**src/rtl/pe_result_collector.sv**
```systemverilog
// Show-ahead result FIFO behind the last PE; tags each word with its frame-end flag.
// Entries are {tag, result, last}; overflow stays set until clrIn.
module pe_result_collector #(
   parameter int DATA_WIDTH = 8,
   parameter int BLOCK_LEN  = 8,
   parameter int FIFO_DEPTH = 16
) (
   input  logic                        clk,
   input  logic                        rst_n,
   input  logic [DATA_WIDTH-1:0]       zIn,
   input  logic                        loadIn,
   input  logic                        sumDiffSelIn,
   input  logic                        clrIn,
   output logic [DATA_WIDTH:0]         mData,
   output logic                        mValid,
   input  logic                        mReady,
   output logic                        mLast,
   output logic [$clog2(FIFO_DEPTH):0] level,
   output logic                        overflow
);
   localparam int PW = $clog2(FIFO_DEPTH);
   localparam int LW = PW + 1;
   localparam int CW = $clog2(BLOCK_LEN);
   localparam int EW = DATA_WIDTH + 2;
   localparam logic [CW-1:0] FC_LAST = CW'(BLOCK_LEN - 1);
   localparam logic [LW-1:0] LV_FULL = LW'(FIFO_DEPTH);

   logic [EW-1:0] r_mem [FIFO_DEPTH];
   logic [PW-1:0] r_wptr;
   logic [PW-1:0] r_rptr;
   logic [LW-1:0] r_level;
   logic [CW-1:0] r_fcnt;
   logic          r_ovf;

   logic          w_full;
   logic          w_pop;
   logic          w_push;
   logic          w_drop;
   logic          w_last;
   logic [EW-1:0] w_head;

   assign w_full = (r_level == LV_FULL);
   assign mValid = (r_level != '0);
   assign w_pop  = mValid & mReady;
   // A full FIFO still takes a push when the head leaves on the same edge.
   assign w_push = loadIn & (~w_full | w_pop);
   assign w_drop = loadIn & w_full & ~w_pop;
   assign w_last = (r_fcnt == FC_LAST);
   assign w_head = r_mem[r_rptr];

   assign mData    = mValid ? w_head[EW-1:1] : '0;
   assign mLast    = mValid & w_head[0];
   assign level    = r_level;
   assign overflow = r_ovf;

   always_ff @(posedge clk) begin
      if (w_push) begin
         r_mem[r_wptr] <= {sumDiffSelIn, zIn, w_last};
      end
   end

   always_ff @(posedge clk or negedge rst_n) begin
      if (!rst_n) begin
         r_wptr  <= '0;
         r_rptr  <= '0;
         r_level <= '0;
         r_fcnt  <= '0;
         r_ovf   <= 1'b0;
      end else begin
         if (w_push) begin
            r_wptr <= r_wptr + 1'b1;
         end
         if (w_pop) begin
            r_rptr <= r_rptr + 1'b1;
         end
         case ({w_push, w_pop})
            2'b10:   r_level <= r_level + 1'b1;
            2'b01:   r_level <= r_level - 1'b1;
            default: r_level <= r_level;
         endcase
         // Dropped captures still advance the frame position.
         if (clrIn) begin
            r_fcnt <= '0;
         end else if (loadIn) begin
            r_fcnt <= w_last ? '0 : r_fcnt + 1'b1;
         end
         if (clrIn) begin
            r_ovf <= 1'b0;
         end else if (w_drop) begin
            r_ovf <= 1'b1;
         end
      end
   end
endmodule

```
**config.mk**
```make
export PLATFORM = asap7
export DESIGN_NAME = pe_result_collector
export DESIGN_NICKNAME = d
export VERILOG_FILES = /design/src/rtl/pe_result_collector.sv
export SDC_FILE = /design/constraint.sdc
export NUM_CORES = 1
export LEC_CHECK = 0
export ABC_CLOCK_PERIOD_IN_PS = 875
export BUFFER_PORTS_ARGS = -buffer_cell BUFx2_ASAP7_75t_R
export CAP_MARGIN = 5
export CORE_AREA = 2 2 18.5 18.7
export CORNER = TC
export CTS_BUF_LIST = BUFx8_ASAP7_75t_R
export CTS_CLUSTER_DIAMETER = 50
export DETAILED_ROUTE_END_ITERATION = 8
export DIE_AREA = 0 0 20.5 20.7
export SYNTH_ARGS = -nofsm -noshare
export SYNTH_HDL_FRONTEND = slang
export SYNTH_SLANG_ARGS = --single-unit
```
**constraint.sdc**
```tcl
# times in ps, capacitances in fF
create_clock -name clk -period 875 [get_ports clk]
set_clock_uncertainty 20 [all_clocks]
set_input_delay 175 -clock clk [delete_from_list [all_inputs] [get_ports clk]]
set_output_delay 175 -clock clk [all_outputs]
set_load 5 [all_outputs]
```
==> impl_metrics.sql, run 1 <==
INSERT INTO impl_metrics (metric_group, metric, value, unit) VALUES
('status', 'status', 'completed', ''),
('power', 'internal_power', '0.000883', 'W'),
('sta', 'tightestPinTransition', '229', 'ps'),
('sta', 'timing.final.crit_share', '70.2', '%'),
('die', 'initial_utilization', '45.6', '%'),
('detailed_routing', 'drt_first_pass_iters', '4', ''),
('sta', 'finalWorstPathRequiredPeriod', '614', 'ps'),
('sta', 'setup_repair_after_global_routing_missed_its_margin', 'false', ''),
('power', 'power.ir.vdd_worst', '4.33', 'mV'),
('cts', 'cts.path.max_buffers', '2', ''),
('synthesis', 'count_of_cell_types_in_the_netlist', '37', ''),
('die', 'die_h', '20.7', 'um'),
('detailed_routing', 'wl_m4', '146', 'um'),
('detailed_routing', 'postRouteAntennaNets', '0', ''),
('cts', 'cts_inserted_buffers', '17', ''),
('synthesis', 'synth_largest_area_cell', 'DFFHQNx1_ASAP7_75t_R', ''),
('grt', 'via_count_of_the_first_global_routing_pass', '6886', ''),
('sta', 'count_of_endpoints_failing_hold_in_the_final_timing_report', '0', ''),
('worst_hold_path', 'holdCritPathClass', 'flip-flop to flip-flop', ''),
('synthesis', 'synth_top_flop_cell', 'DFFHQNx1_ASAP7_75t_R', ''),
('placed_design', 'portBuffers', '30', ''),
('placed_design', 'routabilityCongestion', '0.542', ''),
('detailed_routing', 'm3WireLength', '1230', 'um'),
('final_layout', 'area_growth', '4.33', '%'),
('synthesis', 'ys_seq_elements', '177', ''),
('power', 'total_power', '0.00138', 'W'),
('power', 'power-per-cell-area', '10700', 'mW/mm^2'),
('final_layout', 'finalNetCount', '915', ''),
('cts', 'cts_post_setup_buffers_inserted', '0', ''),
('grt', 'gr_ovfl_total', '0', ''),
('power', 'p_clk_share', '13.3', '%'),
('grt', 'grt_pass1_wl', '3820', 'um'),
('die', 'dieArea', '424', 'um^2'),
('cts', 'worstSkewPairLatency', '67', 'ps'),
('final_layout', 'share_of_post_route_cells_with_drive_strength_above_1', '28.7', '%'),
('synthesis', 'synthesis.area', '123', 'um^2'),
('setup_path', 'critical_path.reg2reg.startpoint', 'level[3]', ''),
('detailed_routing', 'wirelength', '2480', 'um'),
('power', 'power_frac_seq', '40.1', '%'),
('setup_path', 'reg2reg_setup_slack', '420', 'ps'),
('power', 'power_switching', '0.000494', 'W'),
('setup_path', 'critPathCaptureType', 'output port', ''),
('detailed_routing', 'via_per_inst', '7.38', ''),
('cts', 'htreeDepth', '4', ''),
('synthesis', 'synth-warning-count', '1', ''),
('sta', 'timing.max_slew.rel_slack', '28.4', '%'),
('setup_path', 'critPathRequiredTime', '680', 'ps'),
('worst_hold_path', 'timing.hold.worst_endpoint', 'r_mem[14][8]', ''),
('grt', 'track_usage', '7.13', '%'),
('die', 'design.core.area', '270', 'um^2'),
('synthesis', 'post-synth-top-count-cell', 'DFFHQNx1_ASAP7_75t_R', ''),
('grt', 'grt_max_degree', '83', ''),
('setup_path', 'r2r-end', 'level[3]', ''),
('placed_design', 'half_perimeter_wire_length_after_placement', '1510', 'um'),
('die', 'fp-row-count', '61', ''),
('cts', 'ctsResizeCount', '0', ''),
('setup_path', 'crit_fanout', '50', ''),
('worst_hold_path', 'cells_on_worst_hold_path', '1', ''),
('power', 'switching_share', '35.8', '%'),
('final_layout', 'antenna_cells_inserted', '0', ''),
('die', 'die-width', '20.5', 'um'),
('sta', 'fmax', '1630', 'MHz'),
('power', 'comb_power_share', '46.6', '%'),
('detailed_routing', 'route.layer.m2.wl', '1050', 'um'),
('cts', 'clock_sinks', '177', ''),
('die', 'floorplan.io_pins', '31', ''),
('setup_path', 'worstSetupPathType', 'flip-flop to output port', ''),
('sta', 'final-setup-viol-count', '0', ''),
('synthesis', 'proportion_of_synthesized_chip_area_in_sequential_cells', '43.1', '%'),
('synthesis', 'async_flop_share', '9.60', '%'),
('cts', 'clk_transition_reported_paths', '19', 'ps');
## worst max path at each step
| stage | from | end | slack, ps | cells after the start |
|---|---|---|---|---|
| floorplan | mReady | level[3] | 420 | 10 |
| global placement | r_rptr[0] | mData[7] | 331 | 7 |
| detailed placement | r_rptr[0] | mData[4] | 330 | 7 |
| CTS | r_rptr[0] | mData[4] | 257 | 7 |
| global route | r_rptr[0] | mData[4] | 242 | 7 |
| finish | r_rptr[0] | mData[7] | 261 | 7 |
## area by class of cell
type | count | area (um^2)
fillers | 1410 | 142
multi-input cells | 633 | 62.0
flip-flops and latches | 177 | 53.1
well taps | 122 | 3.56
clock buffers | 18 | 3.15
clock inverters | 14 | 2.81
repair buffers | 32 | 2.36
inverters | 21 | 0.933
tie cells | 17 | 0.744
## registers in the layout (all words and copies together) (netlist names)
name	count
r_fcnt	3
level	5
r_mem	160
overflow	1
r_wptr	4
r_rptr	4
## layout by cell type (no fill, tap or decap), types with 3 or more instances in the layout
cell                      Yosys  routed
AND3x4_ASAP7_75t_R            6       6
INVx5_ASAP7_75t_R             0       3
CKINVDCx5p33_ASAP7_75t_R      0       4
INVx1_ASAP7_75t_R            20      20
AO21x1_ASAP7_75t_R          151     151
DFFASRHQNx1_ASAP7_75t_R      17      17
AO22x1_ASAP7_75t_R           20      20
AND4x1_ASAP7_75t_R            7       7
AND3x1_ASAP7_75t_R           17      17
AOI21x1_ASAP7_75t_R           3       3
AO21x2_ASAP7_75t_R           59      59
AND2x2_ASAP7_75t_R           90      90
OR4x1_ASAP7_75t_R             4       4
AOI22x1_ASAP7_75t_R          20      20
OAI21x1_ASAP7_75t_R          24      24
TIEHIx1_ASAP7_75t_R           1      17
OA21x2_ASAP7_75t_R           21      21
OR3x1_ASAP7_75t_R             4       4
DFFHQNx1_ASAP7_75t_R        160     160
OR2x2_ASAP7_75t_R             4       4
BUFx2_ASAP7_75t_R            41      30
XNOR2x2_ASAP7_75t_R           6       6
BUFx8_ASAP7_75t_R             0      18
NOR2x1_ASAP7_75t_R          134     134
NAND2x1_ASAP7_75t_R          46      46
XOR2x2_ASAP7_75t_R            3       3
## cell families after synthesis
group	count (synthesis)	share of synthesized area, %
simple gates	321	24.0
xor+xnor	9	1.17
compound gates	301	24.7
flops	177	43.1
other cells	1	0.0355
fa+ha+maj	2	0.331
buf+inv	94	6.64
## metal layers
metal	part of all wire, %	GRT usage [%]	vias to the layer above
M7	0	0	-
M2	42	16.6	4289
M1	-	-	3007
M3	50	14.6	290
M6	0	0	0
M5	2.0	1.58	0
M4	5.9	1.79	50
## power by group through the flow
| stage | clock network [W] | registers [W] | logic, W |
|---|---|---|---|
| 6_report | 0.000183 | 0.000552 | 0.000642 |
| 5_1_grt | 0.000192 | 0.000560 | 0.000674 |
| 4_1_cts | 0.000186 | 0.000553 | 0.000644 |
| 3_5_place_dp | 0 | 0.000562 | 0.000642 |
| 3_3_place_gp | 0 | 0.000564 | 0.000639 |
| 2_1_floorplan | 0 | 0.000549 | 0.000590 |
## per-stage QoR
step                setup WS [ps]  std cells  instance area, um^2
global route                  242       1034                  129
CTS                           257       1034                  129
floorplan                     420        921                  124
global placement              331       1002                  123
detailed placement            330       1002                  123
finish                        261       1034                  129
## worst max-delay path, cell delays in order (launching register included)
cell	delay [ps]
DFFASRHQNx1_ASAP7_75t_R	66
INVx2_ASAP7_75t_R	85
BUFx3_ASAP7_75t_R	75
AO21x1_ASAP7_75t_R	26
AO22x1_ASAP7_75t_R	24
NOR2x1_ASAP7_75t_R	13
AO32x1_ASAP7_75t_R	32
BUFx2_ASAP7_75t_R	29
No activity file was read; power rests on OpenSTA's default activity.
==> inputs of run 2 (changes only) <==
--- a/config.mk
+++ b/config.mk
@@ -5,7 +5,7 @@
 export SDC_FILE = /design/constraint.sdc
 export NUM_CORES = 1
 export LEC_CHECK = 0
-export ABC_CLOCK_PERIOD_IN_PS = 875
+export ABC_CLOCK_PERIOD_IN_PS = 530
 export BUFFER_PORTS_ARGS = -buffer_cell BUFx2_ASAP7_75t_R
 export CAP_MARGIN = 5
 export CORE_AREA = 2 2 18.5 18.7
@@ -14,6 +14,7 @@
 export CTS_CLUSTER_DIAMETER = 50
 export DETAILED_ROUTE_END_ITERATION = 8
 export DIE_AREA = 0 0 20.5 20.7
+export PLACE_DENSITY = 0.66
 export SYNTH_ARGS = -nofsm -noshare
 export SYNTH_HDL_FRONTEND = slang
 export SYNTH_SLANG_ARGS = --single-unit
==> constraint.sdc (replaced) <==
# times in ps, capacitances in fF
create_clock -name clk -period 530 [get_ports clk]
set_clock_uncertainty 20 [all_clocks]
set_input_delay 106 -clock clk [delete_from_list [all_inputs] [get_ports clk]]
set_output_delay 106 -clock clk [all_outputs]
set_load 5 [all_outputs]
==> run 2 against run 1 <==
Compared with the run above:
- cell area decreased by 0.35%
- count of clock-buffer cells in the layout unchanged
- worst setup slack got worse by 230 ps
- wire length decreased by 5.0%
==> impl_metrics.sql, run 2 (synthesis gave the netlist of run 1 again) <==
INSERT INTO impl_metrics (metric_group, metric, value, unit) VALUES
('status', 'status', 'completed', ''),
('power', 'power_frac_seq', '40.3', '%'),
('worst_hold_path', 'holdCritPathClass', 'input pin to async pin', ''),
('grt', 'grt_max_degree', '83', ''),
('cts', 'cts_post_setup_buffers_inserted', '0', ''),
('detailed_routing', 'postRouteAntennaNets', '0', ''),
('setup_path', 'critPathArrivalTime', '375', 'ps'),
('cts', 'clk_root_buffer_cell', 'BUFx8_ASAP7_75t_R', ''),
('final_layout', 'area_growth', '3.96', '%'),
('die', 'fp-row-count', '61', ''),
('power', 'comb_power_share', '47.0', '%'),
('sta', 'fmax', '1990', 'MHz'),
('sta', 'tightestPinTransition', '190', 'ps'),
('cts', 'cts_tree', 'built', ''),
('die', 'floorplan.io_pins', '31', ''),
('setup_path', 'critPathCaptureType', 'output port', ''),
('cts', 'cts_inserted_buffers', '17', ''),
('setup_path', 'cp_num_buf_inv', '3', ''),
('cts', 'clk_transition_reported_paths', '19', 'ps'),
('cts', 'clock_sinks', '177', ''),
('job', 'maxCapViolations', '0', ''),
('grt', 'track_usage', '6.76', '%'),
('sta', 'timing.max_slew.rel_slack', '40.6', '%'),
('final_layout', 'largest_register_ffs', '160', ''),
('setup_path', 'critPathRequiredTime', '404', 'ps'),
('sta', 'fin_tns_setup', '0', 'ps'),
('grt', 'gr_ovfl_total', '0', ''),
('grt', 'global_route.peak_usage_layer', 'M2', ''),
('grt', 'grt_pass1_wl', '3660', 'um'),
('final_layout', 'largest_register', 'r_mem', ''),
('grt', 'm3_usage', '12.9', '%'),
('sta', 'finalWorstPathRequiredPeriod', '501', 'ps'),
('cts', 'ctsResizeCount', '0', ''),
('sta', 'drv_slew', '0', ''),
('cts', 'cts.path.max_buffers', '2', ''),
('final_layout', 'layout_commonest_cell', 'DFFHQNx1_ASAP7_75t_R', ''),
('detailed_routing', 'drc_violation_total_after_the_first_tritonroute_iteration', '165', ''),
('detailed_routing', 'drt_first_pass_iters', '3', ''),
('detailed_routing', 'drc', '0', ''),
('cts', 'worstSkewPairLatency', '67', 'ps'),
('die', 'die_h', '20.7', 'um'),
('detailed_routing', 'via_per_inst', '7.24', ''),
('setup_path', 'timing.critical_path.max_delay_family', 'buffers and inverters', ''),
('setup_path', 'reg2reg_depth', '10', ''),
('power', 'p_clk_share', '12.7', '%'),
('sta', 'setup_repair_after_global_routing_missed_its_margin', 'false', ''),
('die', 'initial_utilization', '45.6', '%'),
('power', 'power.ir.vdd_worst', '8.19', 'mV'),
('power', 'internal_power', '0.00145', 'W'),
('placed_design', 'routabilityCongestion', '0.540', ''),
('final_layout', 'antenna_cells_inserted', '0', ''),
('setup_path', 'crit_fanout', '71', ''),
('die', 'dieArea', '424', 'um^2'),
('detailed_routing', 'vias', '7527', ''),
('cts', 'htreeDepth', '4', ''),
('placed_design', 'portBuffers', '30', ''),
('setup_path', 'timing.critical_path.mode_cell', 'AO21x1_ASAP7_75t_R', ''),
('grt', 'global_routing_m4_resource_utilization', '1.94', '%'),
('detailed_routing', 'wire_per_inst', '2.26', 'um'),
('final_layout', 'mostFrequentLayoutCells', 'DFFHQNx1_ASAP7_75t_R (160), AO21x1_ASAP7_75t_R (151), NOR2x1_ASAP7_75t_R (134)', ''),
('power', 'switching_share', '35.6', '%'),
('sta', 'final-setup-viol-count', '0', ''),
('placed_design', 'half_perimeter_wire_length_after_placement', '1480', 'um'),
('setup_path', 'max_stage_delay', '70', 'ps'),
('setup_path', 'critPathSlowestCell', 'DFFASRHQNx1_ASAP7_75t_R', ''),
('die', 'die-width', '20.5', 'um'),
('power', 'power-per-cell-area', '17600', 'mW/mm^2'),
('grt', 'via_count_of_the_first_global_routing_pass', '6682', ''),
('setup_path', 'timing.critical_path.from_type', 'flip-flop', ''),
('cts', 'postCtsHoldBufs', '0', ''),
('sta', 'timing.hold.ws', '26.1', 'ps'),
('detailed_routing', 'wirelength', '2350', 'um'),
('grt', 'm2_usage', '16.8', '%'),
('final_layout', 'share_of_post_route_cells_with_drive_strength_above_1', '29.1', '%'),
('setup_path', 'crit_chain', 'INVx2 > BUFx6f > AO21x1 > AOI22x1 > AND3x1 > AO21x1 > BUFx2', ''),
('sta', 'count_of_endpoints_failing_hold_in_the_final_timing_report', '0', ''),
('setup_path', 'worstSetupPathType', 'flip-flop to output port', ''),
('power', 'power_switching', '0.000805', 'W'),
('sta', 'timing.final.crit_share', '94.6', '%'),
('die', 'design.core.area', '270', 'um^2'),
('setup_path', 'worst-path-stages', '7', ''),
('power', 'p_leak', '98.5', 'nW'),
('final_layout', 'finalNetCount', '921', '');
[run 2: final cells by class]
cell class,instances,area [um^2]
well taps,122,3.56
clock inverters,14,1.72
repair buffers,38,3.00
inverters,21,0.933
clock buffers,18,3.15
multi-input cells,633,62.0
flip-flops and latches,177,53.1
tie cells,17,0.744
fillers,1345,142
[run 2: per-stage QoR]
step           utilization, %  power, W  instances  setup WS (ps)  cell area [um^2]
5_1_grt                  47.4   0.00234       1040           13.6               128
3_3_place_gp             45.6   0.00199       1008           96.8               123
4_1_cts                  47.4   0.00227       1040           34.7               128
3_5_place_dp             45.6   0.00199       1008           91.7               123
6_report                 47.4   0.00226       1040           28.5               128
2_1_floorplan               -   0.00188        921            129               124
[run 2: power groups by stage]
stage	registers (W)	logic (W)	clock network [W]
after floorplan	0.000906	0.000975	0
after global placement	0.000929	0.00106	0
after detailed placement	0.000927	0.00106	0
after CTS	0.000912	0.00107	0.000289
after global routing	0.000923	0.00111	0.000301
final	0.000911	0.00106	0.000286
[run 2: worst register-to-register path, delay by kind of cell, from the launching register on]
family,cells,stage delay (ps)
xor+xnor,1,30
flops,1,70
compound gates,1,48
simple gates,4,149
buf+inv,2,37
fa+ha+maj,2,73
[run 2: worst paths after layout]
check / startpoint / to / slack, ps
max: r_rptr[0] / mData[3] / 29
min: rst_n / r_fcnt[1] / 26
max reg2reg: level[0] / level[3] / 89
min reg2reg: r_mem[14][6] / r_mem[14][6] / 30
max in group asynchronous: rst_n / r_rptr[2] / 440
min in group clk: r_mem[14][6] / r_mem[14][6] / 30
[run 2: metal layers]
metal | wire [um] | part of all wire (%)
M2 | 1050 | 45
M3 | 1110 | 47
M4 | 155 | 6.6
M5 | 30 | 1.3
M6 | 0 | 0
M7 | 0 | 0
